[src/rtl/step_sequencer_if.sv]
// Instruction request and datapath-enable bundle between the issuer and step_sequencer.
// The issuer owns the master side and the sequencer owns the slave side.
interface step_sequencer_if #(
    parameter int NUM_REGS = 16,
    parameter int SEL_W    = 4
);
    logic                start;
    logic [1:0]          op;
    logic [SEL_W-1:0]    rd_sel;
    logic [SEL_W-1:0]    rs_sel;
    logic [NUM_REGS-1:0] reg_out;
    logic [NUM_REGS-1:0] reg_in;
    logic                y_in;
    logic                z_in;
    logic                z_out;
    logic [1:0]          alu_op;
    logic                busy;
    logic                done;

    modport master (
        output start, op, rd_sel, rs_sel,
        input  reg_out, reg_in, y_in, z_in, z_out, alu_op, busy, done
    );

    modport slave (
        input  start, op, rd_sel, rs_sel,
        output reg_out, reg_in, y_in, z_in, z_out, alu_op, busy, done
    );
endinterface

[src/rtl/step_sequencer.sv]
// Init/T0..T2 control-step machine that sequences bus, Y and Z enables for one
// MOV/ADD/SUB/AND register instruction; state advances on the falling clock edge.
module step_sequencer #(
    parameter int NUM_REGS = 16,
    parameter int SEL_W    = 4
) (
    input  logic              clock,
    input  logic              clear,
    step_sequencer_if.slave   bus
);
    typedef enum logic [2:0] {
        S_IDLE,
        S_T0,
        S_T1,
        S_T2,
        S_DONE
    } state_t;

    localparam logic [1:0] OP_MOV = 2'b00;

    state_t           state_q, state_d;
    logic [1:0]       op_q, op_d;
    logic [SEL_W-1:0] rd_q, rd_d;
    logic [SEL_W-1:0] rs_q, rs_d;

    // Out-of-range selects match no bit, giving an all-zero vector.
    function automatic logic [NUM_REGS-1:0] onehot(input logic [SEL_W-1:0] sel);
        logic [NUM_REGS-1:0] v;
        for (int i = 0; i < NUM_REGS; i++) begin
            v[i] = (32'(sel) == i);
        end
        return v;
    endfunction

    always_comb begin
        state_d = state_q;
        op_d    = op_q;
        rd_d    = rd_q;
        rs_d    = rs_q;
        unique case (state_q)
            S_IDLE: begin
                if (bus.start) begin
                    state_d = S_T0;
                    op_d    = bus.op;
                    rd_d    = bus.rd_sel;
                    rs_d    = bus.rs_sel;
                end
            end
            S_T0:    state_d = (op_q == OP_MOV) ? S_DONE : S_T1;
            S_T1:    state_d = S_T2;
            S_T2:    state_d = S_DONE;
            S_DONE:  state_d = S_IDLE;
            default: state_d = S_IDLE;
        endcase
    end

    // Enables decode purely from registered state so they settle before the
    // datapath's rising-edge capture.
    always_comb begin
        bus.reg_out = '0;
        bus.reg_in  = '0;
        bus.y_in    = 1'b0;
        bus.z_in    = 1'b0;
        bus.z_out   = 1'b0;
        bus.alu_op  = (state_q == S_IDLE) ? 2'b00 : op_q;
        bus.busy    = (state_q != S_IDLE);
        bus.done    = 1'b0;
        unique case (state_q)
            S_T0: begin
                if (op_q == OP_MOV) begin
                    bus.reg_out = onehot(rs_q);
                    bus.reg_in  = onehot(rd_q);
                end else begin
                    bus.reg_out = onehot(rd_q);
                    bus.y_in    = 1'b1;
                end
            end
            S_T1: begin
                bus.reg_out = onehot(rs_q);
                bus.z_in    = 1'b1;
            end
            S_T2: begin
                bus.z_out  = 1'b1;
                bus.reg_in = onehot(rd_q);
            end
            S_DONE:  bus.done = 1'b1;
            default: ;
        endcase
    end

    always_ff @(negedge clock or negedge clear) begin
        if (!clear) begin
            state_q <= S_IDLE;
            op_q    <= '0;
            rd_q    <= '0;
            rs_q    <= '0;
        end else begin
            state_q <= state_d;
            op_q    <= op_d;
            rd_q    <= rd_d;
            rs_q    <= rs_d;
        end
    end
endmodule

[src/flat_wrapper.sv]
// flat-port wrapper written by rule: the top's interface ports become plain ports
module step_sequencer_flat 
#(
    parameter int NUM_REGS = 16,
    parameter int SEL_W    = 4
)
  (clock, clear, bus_start, bus_op, bus_rd_sel, bus_rs_sel, bus_reg_out, bus_reg_in, bus_y_in, bus_z_in, bus_z_out, bus_alu_op, bus_busy, bus_done);
  step_sequencer_if #(.NUM_REGS(NUM_REGS), .SEL_W(SEL_W)) bus_i ();
  input  logic clock;
  input  logic clear;
  input wire logic [$bits(bus_i.start)-1:0] bus_start;
  input wire logic [$bits(bus_i.op)-1:0] bus_op;
  input wire logic [$bits(bus_i.rd_sel)-1:0] bus_rd_sel;
  input wire logic [$bits(bus_i.rs_sel)-1:0] bus_rs_sel;
  output wire logic [$bits(bus_i.reg_out)-1:0] bus_reg_out;
  output wire logic [$bits(bus_i.reg_in)-1:0] bus_reg_in;
  output wire logic [$bits(bus_i.y_in)-1:0] bus_y_in;
  output wire logic [$bits(bus_i.z_in)-1:0] bus_z_in;
  output wire logic [$bits(bus_i.z_out)-1:0] bus_z_out;
  output wire logic [$bits(bus_i.alu_op)-1:0] bus_alu_op;
  output wire logic [$bits(bus_i.busy)-1:0] bus_busy;
  output wire logic [$bits(bus_i.done)-1:0] bus_done;
  assign bus_i.start = bus_start;
  assign bus_i.op = bus_op;
  assign bus_i.rd_sel = bus_rd_sel;
  assign bus_i.rs_sel = bus_rs_sel;
  assign bus_reg_out = bus_i.reg_out;
  assign bus_reg_in = bus_i.reg_in;
  assign bus_y_in = bus_i.y_in;
  assign bus_z_in = bus_i.z_in;
  assign bus_z_out = bus_i.z_out;
  assign bus_alu_op = bus_i.alu_op;
  assign bus_busy = bus_i.busy;
  assign bus_done = bus_i.done;
  step_sequencer #(.NUM_REGS(NUM_REGS), .SEL_W(SEL_W)) u_core (.clock(clock), .clear(clear), .bus(bus_i));
endmodule
[config.mk]
export PLATFORM = ihp-sg13g2
export DESIGN_NAME = step_sequencer_flat
export DESIGN_NICKNAME = d
export VERILOG_FILES = /design/src/rtl/step_sequencer_if.sv /design/src/rtl/step_sequencer.sv /design/src/flat_wrapper.sv
export SDC_FILE = /design/constraint.sdc
export NUM_CORES = 1
export LEC_CHECK = 0
export BUFFER_PORTS_ARGS = -buffer_cell sg13g2_buf_2
export CAP_MARGIN = 20
export CORE_MARGIN = 17
export CORE_UTILIZATION = 43
export DETAILED_ROUTE_END_ITERATION = 8
export PLACE_DENSITY = 0.77
export SYNTH_ARGS = -nofsm -noshare
export SYNTH_HDL_FRONTEND = slang
export SYNTH_SLANG_ARGS = --single-unit
export TNS_END_PERCENT = 10
[constraint.sdc]
create_clock -name clock -period 1 [get_ports clock]
set_clock_uncertainty 0.1 [all_clocks]
set_input_delay 0.05 -clock clock [delete_from_list [all_inputs] [get_ports clock]]
set_output_delay 0.05 -clock clock [all_outputs]
set_load 0.005 [all_outputs]
# --- Word-level counts from Yosys, hierarchy flattened ---
# Cells that the tools add are included.
op_classes:
  n_eq_ne: 35
  n_mux: 13
  n_reduce_logical: 6
ops:
  columns: ["operator", "count"]
  rows:
  - ["4-bit == test, second input constant", 16]
  - ["16-bit case mux with 2 select lines", 2]
  - ["4-bit by 3-bit == test with 1-bit output, second input constant", 8]
  - ["16-bit two-way mux", 2]
  - ["4-bit by 2-bit == test with 1-bit output, second input constant", 4]
  - ["3-bit case mux with 4 select lines", 1]
  - ["4-bit by 1-bit == test with 1-bit output, second input constant", 2]
  - ["4-bit zero test", 2]
  - ["3-bit by 2-bit == test with 1-bit output, second input constant", 2]
  - ["3-bit two-way mux", 2]
  - ["1-bit two-way mux", 5]
  - ["3-bit by 1-bit == test with 1-bit output, second input constant", 1]
  - ["3-bit == test, second input constant", 1]
  - ["3-bit zero test", 1]
  - ["3-bit nonzero test", 1]
  - ["2-bit zero test", 1]
  - ["2-bit two-way mux", 1]
  - ["2-bit inequality test, second input constant", 1]
  - ["2-bit AND reduction", 1]
word_totals:
  ff_bits: 13

# --- Logic depth before layout (Yosys ltp) ---
# Gate-level depths: netlist of run 1.
depth:
  depth_word: 3
  depth_mapped: 5
  depth_no_buf: 4

==> run_results.csv, run 1 <==
group,metric,value,unit
routing,vias_per_cell,5.76,
global_routing,grt_max_degree,9,
power,leakagePower,69.9,nW
place,hpwl,4040,µm
die,fp.dieW,96.2,µm
worst_hold_path,worstHoldStart,"u_core.state_q[2]$_DFFE_NN0P_",
global_routing,grt_use_metal3,0.0997,
layout,multi_input_area,1020,µm²
worst_setup_path,cp_slowest_cell,"nor4_1",
clock_network,clk_pin_slew,50,ps
die,io_pins,52,
layout,fillers,152,
outcome,failed_checks,"negative setup slack",
power,combPwrFrac,0.547,
worst_hold_path,holdPathEnd,"u_core.state_q[0]$_DFFE_NN0P_",
power,pwr-share-seq,0.357,
clock_network,cts_sinks,13,
layout,antenna_cells,0,
yosys,synth_cells,122,
routing,vias,1343,
global_routing,grt_pass1_vias,1239,
worst_hold_path,whs_path_depth,2,
routing,metal4WireLength,556,µm
routing,drt_pass1_iterations,4,
worst_setup_path,rr_endpoint,"u_core.rd_q[3]$_DFFE_NN0P_",
timing,finalSetupViolations,49,
global_routing,grt_usage,0.0811,
die,tapCellCount,0,
layout,fin_util,0.785,
timing,hold_viol_final,0,
yosys,ys_seq_area_frac,0.383,
layout,ff_latch_area,642,µm²
power,p_sw_frac,0.382,
clock_network,cts_tree,"built",
worst_setup_path,arrival,1720,ps
timing,tightest_slew,203,ps
clock_network,cts_buffer_depth,2,
worst_setup_path,critical-path-top-delay-family,"simple AND/OR/NAND/NOR gates",
power,vdd_drop_max,23300,µV
global_routing,antenna_found_initial,0,
layout,nets,247,
clock_network,htreeDepth,1,
worst_setup_path,crit_path_frequent_cell,"buf_2",
yosys,synthTopCellsByArea,"dfrbpq_1 (38%), mux2_1 (11%), o21ai_1 (9.3%)",
worst_setup_path,cp.depth,7,
worst_setup_path,cp_max_fo,5,
yosys,synth_area_leader_cell,"dfrbpq_1",
die,die_y,96.2,µm
layout,fin_area,2730,µm²
routing,antenna_left,0,
yosys,synth_top_area_frac,0.383,
yosys,synth_cell_types,18,
global_routing,use_metal4,0,
worst_setup_path,worst-setup-path-type,"flip-flop to output pin",
routing,drt_iter0_markers,129,
worst_setup_path,r2r_cells,7,
global_routing,grt_overflow_total,0,
clock_network,cts_made_buffers,3,
timing,rsz0062_at_grt,"true",
worst_setup_path,critPathMaxStageDelay,210,ps
routing,route.metal3.wl,2150,µm
die,std_cell_rows,15,
clock_network,cts-root-buf,"buf_2",
routing,wirelength,5860,µm
timing,drv_fanout,0,
yosys,yosys_warnings,1,
worst_setup_path,timing.rr.start,"u_core.state_q[1]$_DFFE_NN0P_",
place,place_congestion,0.502,
place,port_buffers,51,
yosys,ys_ff_latch,13,
die,start_util,0.477,
power,p_sw,0.00132,W
yosys,netlist_area,1660,µm²
routing,drc_errors,0,
routing,metal2Wirelength,3140,µm
worst_setup_path,cp-start-kind,"flip-flop",
clock_network,clk-insertion-delay-late,230,ps
timing,finalMaxSlewViolations,0,
run,cap_violations,0,
timing,fin_ws,-872,ps
layout,area_delta_synth_final,64.5,%
worst_setup_path,crit_required,850,ps
clock_network,cts-hold-fix-buffers,0,
outcome,status,"finished with violations",
power,p_int,0.00214,W
worst_setup_path,ff2ff_setup_slack,-70,ps
worst_setup_path,cp.buffers_inverters,3,
worst_setup_path,crit_chain,"buf_1 -> nor2_2 -> nor4_1 -> buf_2 -> nand3_1 -> o21ai_1 -> buf_2",
power,power_frac_clock,0.096,
global_routing,grt_pass1_wl,8450,µm
place,post_dp_cell_area,2440,µm²
yosys,syn_nets,135,
yosys,avgSynthCellArea,13.6,µm²
die,core,3480,µm²
global_routing,grt_busiest_layer,"Metal2",
routing,avgRoutedWirePerCell,25.2,µm
power,p_per_area,1270,nW/µm²
timing,slew_headroom,0.919,
global_routing,metal2_usage,0.245,
die,dieArea,9250,µm²
worst_setup_path,critPathCaptureType,"output pin",
layout,drive_gt1_frac,0.425,
worst_hold_path,min_path_type,"flip-flop to flip-flop",
timing,fin_setup_tns,-29900,ps
-- cell usage after synthesis --
cell,n
nor3_1,5
nand3_1,7
or2_1,4
inv_1,4
nor4_1,4
mux2_1,10
nand2b_1,6
nand2b_2,1
o21ai_1,17
dfrbpq_1,13
buf_1,2
nand2_1,18
buf_8,1
nor2b_1,5
a21oi_1,1
buf_2,1
nand3b_1,2
nor2_1,21
-- cell families after synthesis --
family                 after synthesis  synth area share
AOI/OAI and AO/OA                   18            0.0983
buffers and inverters                8            0.0415
DFF                                 13             0.383
muxes                               10             0.109
and+or+nand+nor                     73             0.368
-- cell type report --
type	instances	area share
clock buffers	3	0.00995
inverters	3	0.00730
flip-flops and latches	13	0.235
clock inverters	14	0.0279
multi-input cells	101	0.374
repair buffers	99	0.346
-- state kept, by name (all words and copies together), names as in the netlist --
name            count
u_core.rs_q         4
u_core.op_q         2
u_core.state_q      3
u_core.rd_q         4
-- how the worst max path moves through the flow --
stage | startpoint | end
6_report | u_core.op_q[0]$_DFFE_NN0P_ | bus_reg_out[15]
5_1_grt | u_core.op_q[0]$_DFFE_NN0P_ | bus_reg_out[1]
4_1_cts | u_core.op_q[0]$_DFFE_NN0P_ | bus_reg_out[4]
3_5_place_dp | u_core.op_q[0]$_DFFE_NN0P_ | bus_reg_out[4]
3_3_place_gp | u_core.op_q[1]$_DFFE_NN0P_ | bus_reg_out[13]
2_1_floorplan | u_core.state_q[2]$_DFFE_NN0P_ | bus_reg_out[15]
-- per-stage QoR --
step	hold slack, ps	setup WS, ps	total power, W	cells
final	258	-872	0.00346	233
after global routing	269	-981	0.00369	233
after CTS	252	-772	0.00329	229
after detailed placement	263	-603	0.00283	210
after global placement	255	-544	0.00275	210
after floorplan	199	-437	0.00209	122
-- cells in the final DEF, fill, tap and decap left out --
master | synthesis | layout
buf_2 | 1 | 71
a21oi_2 | 0 | 1
nor2b_1 | 5 | 5
inv_2 | 0 | 2
nand3_1 | 7 | 7
buf_4 | 0 | 3
nand3b_1 | 2 | 2
mux2_1 | 10 | 10
nor3_1 | 5 | 1
nor2_2 | 0 | 5
buf_1 | 2 | 23
nand2b_1 | 6 | 6
or2_1 | 4 | 4
nor3_2 | 0 | 4
nand2_2 | 0 | 4
nor4_1 | 4 | 4
nand2b_2 | 1 | 1
o21ai_1 | 17 | 17
nor2_1 | 21 | 16
inv_1 | 4 | 15
dfrbpq_1 | 13 | 10
buf_8 | 1 | 5
dfrbpq_2 | 0 | 3
nand2_1 | 18 | 14
-- power groups by stage --
stage / combinational (W) / clock, W / sequential [W]
2_1_floorplan: 0.000848 / 0.0000596 / 0.00118
3_3_place_gp: 0.00149 / 0.0000596 / 0.00120
3_5_place_dp: 0.00156 / 0.0000596 / 0.00122
4_1_cts: 0.00176 / 0.000296 / 0.00123
5_1_grt: 0.00205 / 0.000371 / 0.00126
6_report: 0.00189 / 0.000332 / 0.00124
-- worst min-delay path, delay by kind of cell, from the launching register on --
kind	cells	cell delay (ps)
DFF	1	200
buffers and inverters	1	80
and+or+nand+nor	1	40
-- repair_timing --
action | 4_1_cts | 5_1_grt
resized for setup | 23 | 7
gates cloned | 0 | 0
pin swaps | 4 | 8
endpoints found under the setup margin | 49 | 50
setup buffers | 3 | 4
-- layer usage --
metal / share of wire / vias to the layer above
Metal4: 0.095 / 2
Metal1: - / 645
Metal2: 0.54 / 612
Metal3: 0.37 / 84
Metal5: 0.0015 / -
(Power assumes the default switching activity.)
==> inputs of run 2 (changes only) <==
CORE_AREA = 17 17 80 83   (was default)
CORE_MARGIN = default   (was 17)
CORE_UTILIZATION = default   (was 43)
DIE_AREA = 0 0 97 100   (was default)
PLACE_DENSITY = 0.74   (was 0.77)
SKIP_CTS_REPAIR_TIMING = 1   (was default)
clock period = 2.37 ns   (was 1 ns; I/O delays follow)
==> run 2 against run 1 <==
  * The run still ends with negative setup slack unresolved
  * Via count fell by 17%
  * Global-route usage fell by 1.2 points
  * Register-to-register slack better by 1300 ps
  * Worst setup slack improved by 640 ps
  * Clock-buffer cell count is the same
==> run_results.csv, run 2 (synthesis results as in run 1) <==
group,metric,value,unit
worst_setup_path,cp-start-kind,"flip-flop",
power,vdd_drop_max,4970,µV
layout,layout_common_cells,"buf_2 (62), inv_1 (17), nor2_1 (17), o21ai_1 (17), nand2_1 (15)",
routing,drt_iter0_markers,57,
place,hpwl,3890,µm
timing,slew_headroom,0.912,
routing,drt_pass1_iterations,4,
worst_setup_path,arrival,2390,ps
run,cap_violations,0,
power,leakagePower,96.3,nW
outcome,status,"finished with violations",
timing,fin_ws,-237,ps
place,place_congestion,0.549,
die,core,3770,µm²
clock_network,cts_sinks,13,
clock_network,cts-root-buf,"buf_2",
global_routing,grt_overflow_total,0,
global_routing,grt_max_degree,9,
global_routing,antenna_found_initial,0,
clock_network,clk_pin_slew,50,ps
clock_network,cts_buffer_depth,2,
clock_network,clk-insertion-delay-late,220,ps
timing,finalSetupViolations,32,
worst_setup_path,critPathCaptureType,"output pin",
layout,area_delta_synth_final,45.9,%
layout,ff_latch_area,644,µm²
routing,drc_errors,0,
global_routing,grt_pass1_vias,1078,
routing,avgRoutedWirePerCell,22.8,µm
timing,fin_setup_tns,-4410,ps
timing,drv_fanout,0,
routing,vias,1112,
global_routing,grt_usage,0.0689,
layout,fillers,211,
layout,drive_gt1_frac,0.388,
layout,reg_top3,"u_core.rd_q (4), u_core.rs_q (4), u_core.state_q (3)",
outcome,failed_checks,"negative setup slack",
routing,vias_per_cell,5.40,
place,port_buffers,51,
timing,hold_slack,235,ps
die,start_util,0.440,
worst_setup_path,cp_max_fo,4,
global_routing,grt_pass1_wl,7220,µm
clock_network,cts_tree,"built",
worst_setup_path,crit_required,2150,ps
die,fp.dieW,97,µm
power,p_per_area,516,nW/µm²
worst_setup_path,worst-setup-path-type,"flip-flop to output pin",
die,dieArea,9700,µm²
routing,wirelength,4700,µm
die,tapCellCount,0,
routing,antenna_left,0,
layout,fin_util,0.642,
timing,rsz0062_at_grt,"true",
timing,tightest_slew,219,ps
clock_network,htreeDepth,1,
clock_network,cts_made_buffers,3,
die,die_y,100,µm
timing,hold_viol_final,0,
layout,final_common_cell,"buf_2",
timing,finalMaxSlewViolations,0,
layout,nets,220,
layout,antenna_cells,0,
worst_hold_path,min_path_type,"flip-flop to flip-flop",
die,std_cell_rows,16,
layout,multi_input_area,1020,µm²
die,io_pins,52,
run 2: stage by stage:
stage | instances | power [W] | worst slack, ps | area (µm²)
CTS | 203 | 0.00119 | -253 | 2310
global placement | 187 | 0.00107 | 67.1 | 2210
finish | 206 | 0.00125 | -237 | 2420
global route | 206 | 0.00135 | -373 | 2420
floorplan | 122 | 0.000881 | 174 | 1660
detailed placement | 187 | 0.00110 | -21.7 | 2210
run 2: layer usage:
layer	part of all wire	wire length, µm	vias to the layer above	track usage
Metal5	0	0	-	0
Metal4	0.034	160	0	0
Metal3	0.40	1880	29	0.0900
Metal2	0.57	2660	493	0.203
Metal1	-	-	590	-
run 2: power by group:
group	total, W	internal [W]	switching, W
clock network	0.000122	0.0000437	0.0000783
registers	0.000519	0.000455	0.0000644
logic	0.000609	0.000281	0.000328
run 2: cell type report:
| class | instances | area share |
|---|---|---|
| Multi-Input combinational cell | 101 | 0.422 |
| Inverter | 3 | 0.00674 |
| Clock inverter | 14 | 0.0314 |
| Clock buffer | 3 | 0.0112 |
| Timing Repair Buffer | 72 | 0.263 |
| Sequential cell | 13 | 0.266 |
run 2: critical path, stage by stage, from the launching register on:
cell      delay, ps
dfrbpq_2        200
nand2b_1        100
o21ai_1         180
nand3_1         230
o21ai_1         160
buf_2           110
run 2: path summary, 6_finish.rpt:
| check | from | end | slack (ps) | cells past startpoint |
|---|---|---|---|---|
| min in group asynchronous | clear | u_core.rs_q[0]$_DFFE_NN0P_ | 1220 | 1 |
| min reg2reg | u_core.rs_q[2]$_DFFE_NN0P_ | u_core.rs_q[2]$_DFFE_NN0P_ | 240 | 1 |
| max reg2reg | u_core.state_q[2]$_DFFE_NN0P_ | u_core.op_q[1]$_DFFE_NN0P_ | 1190 | 5 |
| max | u_core.state_q[1]$_DFFE_NN0P_ | bus_reg_out[7] | -240 | 5 |
| max in group asynchronous | clear | u_core.rd_q[3]$_DFFE_NN0P_ | 750 | 2 |
| min | u_core.rs_q[2]$_DFFE_NN0P_ | u_core.rs_q[2]$_DFFE_NN0P_ | 240 | 1 |
==> inputs of run 3 (changes only) <==
ABC_AREA = 1   (was default)
CORE_AREA = default   (was 17 17 80 83)
CORE_MARGIN = 17   (was default)
CORE_UTILIZATION = 51   (was default)
DIE_AREA = default   (was 0 0 97 100)
PLACE_DENSITY = 0.83   (was 0.74)
==> run 3 against run 2 <==
  * The run still ends with negative setup slack unresolved
  * Critical endpoint is now bus_reg_out[15]
  * Flip-flop and latch count unchanged
  * Via count up 26%
  * Non-clock buffer count up 7
  * Register-to-register slack worse by 50 ps
  * First-iteration DRC count up 140%
==> run_results.csv, run 3 <==
group,metric,value,unit
die,std_cell_rows,15,
yosys,syn_nets,177,
worst_hold_path,whs_path_depth,2,
routing,drt_iter0_markers,138,
worst_setup_path,cp.buffers_inverters,5,
timing,finalSetupViolations,20,
worst_hold_path,worstHoldStart,"u_core.op_q[1]$_DFFE_NN0P_",
clock_network,cts_made_buffers,3,
routing,vias,1403,
clock_network,cts_tree,"built",
power,pwr-share-seq,0.366,
timing,hold_viol_final,0,
yosys,netlist_area,1980,µm²
yosys,synth_area_leader_cell,"dfrbpq_1",
layout,antenna_cells,0,
timing,rsz0062_at_grt,"true",
worst_setup_path,critPathCaptureType,"output pin",
yosys,yosys_warnings,1,
run,cap_violations,0,
die,core,3510,µm²
routing,wirelength,5520,µm
clock_network,cts-root-buf,"buf_2",
clock_network,clk-insertion-delay-late,220,ps
yosys,ys_ff_latch,13,
yosys,synth_cells,164,
worst_setup_path,r2r_cells,6,
layout,layout_common_cells,"buf_2 (60), inv_1 (27), nor2_1 (27)",
die,fp.dieW,96.3,µm
layout,fillers,169,
yosys,synth_cell_types,22,
timing,drv_fanout,0,
yosys,synthTopCellsByArea,"dfrbpq_1 (32%), nor2_1 (10%), nand2_2 (9.9%)",
power,vdd_drop_max,5950,µV
worst_setup_path,cp.depth,9,
layout,nets,265,
timing,fin_setup_tns,-1800,ps
yosys,ys_top_cells_by_count,"nor2_1 (28), nand2_1 (26), nand2_2 (18)",
yosys,synth_ff_type,"dfrbpq_1",
timing,tightest_slew,290,ps
outcome,failed_checks,"negative setup slack",
yosys,ys_seq_area_frac,0.321,
worst_setup_path,cp_max_fo,3,
yosys,yosysMostFrequentCell,"nor2_1",
yosys,synth_top_area_frac,0.321,
routing,vias_per_cell,5.59,
worst_setup_path,cp-start-kind,"flip-flop",
die,tapCellCount,0,
global_routing,grt_pass1_wl,7960,µm
die,io_pins,52,
layout,multi_input_area,1160,µm²
layout,final_common_cell,"buf_2",
power,p_int,0.000802,W
routing,antenna_left,0,
die,dieArea,9280,µm²
timing,finalMaxSlewViolations,0,
worst_setup_path,arrival,2320,ps
clock_network,cts_sinks,13,
die,die_y,96.3,µm
power,p_per_area,496,nW/µm²
yosys,avgSynthCellArea,12.1,µm²
timing,slew_headroom,0.884,
place,port_buffers,51,
clock_network,clk_pin_slew,40,ps
global_routing,antenna_found_initial,0,
routing,drc_errors,0,
power,power_frac_clock,0.091,
clock_network,htreeDepth,1,
place,hpwl,4180,µm
layout,fin_cells,251,
timing,fin_ws,-172,ps
power,leakagePower,68.1,nW
global_routing,grt_overflow_total,0,
power,p_sw_frac,0.407,
worst_setup_path,crit_required,2150,ps
routing,drt_pass1_iterations,4,
layout,area_delta_synth_final,37.6,%
layout,ff_latch_area,644,µm²
place,dp.cells,222,
worst_setup_path,timing.rr.start,"u_core.state_q[0]$_DFFE_NN0P_",
global_routing,grt_usage,0.0758,
power,combPwrFrac,0.543,
worst_setup_path,critPathMaxStageDelay,210,ps
die,start_util,0.564,
worst_setup_path,cp_slowest_cell,"dfrbpq_2",
worst_setup_path,crit_chain,"inv_4 -> nor2_2 -> inv_2 -> nor3_2 -> buf_1 -> buf_2 -> nand2_1 -> nand2_1 -> buf_2",
clock_network,cts_buffer_depth,2,
global_routing,grt_pass1_vias,1249,
worst_setup_path,critical-path-top-delay-family,"buffers and inverters",
layout,reg_top3,"u_core.rd_q (4), u_core.rs_q (4), u_core.state_q (3)",
global_routing,grt_max_degree,9,
worst_setup_path,cp-startpoint,"u_core.state_q[0]$_DFFE_NN0P_",
worst_setup_path,worst-setup-path-type,"flip-flop to output pin",
worst_setup_path,ff2ff_setup_slack,1140,ps
place,place_congestion,0.514,
worst_hold_path,min_path_type,"flip-flop to flip-flop",
outcome,status,"finished with violations",
power,p_sw,0.000550,W
layout,drive_gt1_frac,0.378,
routing,avgRoutedWirePerCell,22.0,µm
run 3: changes by cell type in the layout (fill, tap and decap cells not counted), moves of 10 or more:
cell / previous run / this run
inv_1: 17 / 27
nand2_2: 3 / 20
nand4_1: 0 / 16
nor2_1: 17 / 27
nor2b_1: 5 / 16
o21ai_1: 17 / 2
run 3: final timing paths:
| path | endpoint |
|---|---|
| setup / recovery | bus_reg_out[15] |
| hold / removal | u_core.op_q[1]$_DFFE_NN0P_ |
| setup reg to reg | u_core.rd_q[0]$_DFFE_NN0P_ |
| hold reg to reg | u_core.op_q[1]$_DFFE_NN0P_ |
| max in group asynchronous | u_core.rs_q[0]$_DFFE_NN0P_ |
| min in group asynchronous | u_core.rd_q[1]$_DFFE_NN0P_ |
run 3: per-layer routing:
layer,vias up,global-route usage,wire [µm]
Metal1,709,-,-
Metal2,617,0.221,3080
Metal3,77,0.0992,2000
Metal4,0,0,436
Metal5,-,0,0
run 3: worst reg2reg max path, stage delays in order (launching register included):
cell      delay (ps)
dfrbpq_2         210
nor2_2            90
buf_1            120
nand3_1          260
buf_1            200
nor2_1            80
a21oi_1           40
run 3: power by group through the flow:
stage          clock [W]  combinational (W)  sequential [W]
3_5_place_dp   0.0000251           0.000593        0.000495
6_report        0.000123           0.000734        0.000495
4_1_cts         0.000121           0.000595        0.000493
2_1_floorplan  0.0000251           0.000423        0.000482
3_3_place_gp   0.0000251           0.000574        0.000491
5_1_grt         0.000143           0.000807        0.000503
run 3: cells by family (layout without fill, tap and decap cells):
logic type / Yosys count / count (layout) / share of synthesized area
mux: 2 / 2 / 0.0183
simple gates: 114 / 114 / 0.512
compound gates: 11 / 11 / 0.0504
flops: 13 / 13 / 0.321
buf+inv: 24 / 111 / 0.0980
run 3: final cells by class:
class / instances / area share
sequential: 13 / 0.236
timing repair buffer: 79 / 0.266
clock inverter: 14 / 0.0279
clock buffer: 3 / 0.00998
inverter: 15 / 0.0326
multi-input combinational: 127 / 0.427
run 3: per-stage QoR:
stage	utilization	hold slack (ps)	instance area, µm²	setup WS (ps)	power (W)
final	0.777	212	2730	-172	0.00135
after detailed placement	0.700	221	2460	68.5	0.00111
after floorplan	-	190	1980	206	0.000931
after global routing	0.777	244	2730	-245	0.00145
after CTS	0.728	230	2550	-167	0.00121
after global placement	0.700	208	2460	107	0.00109
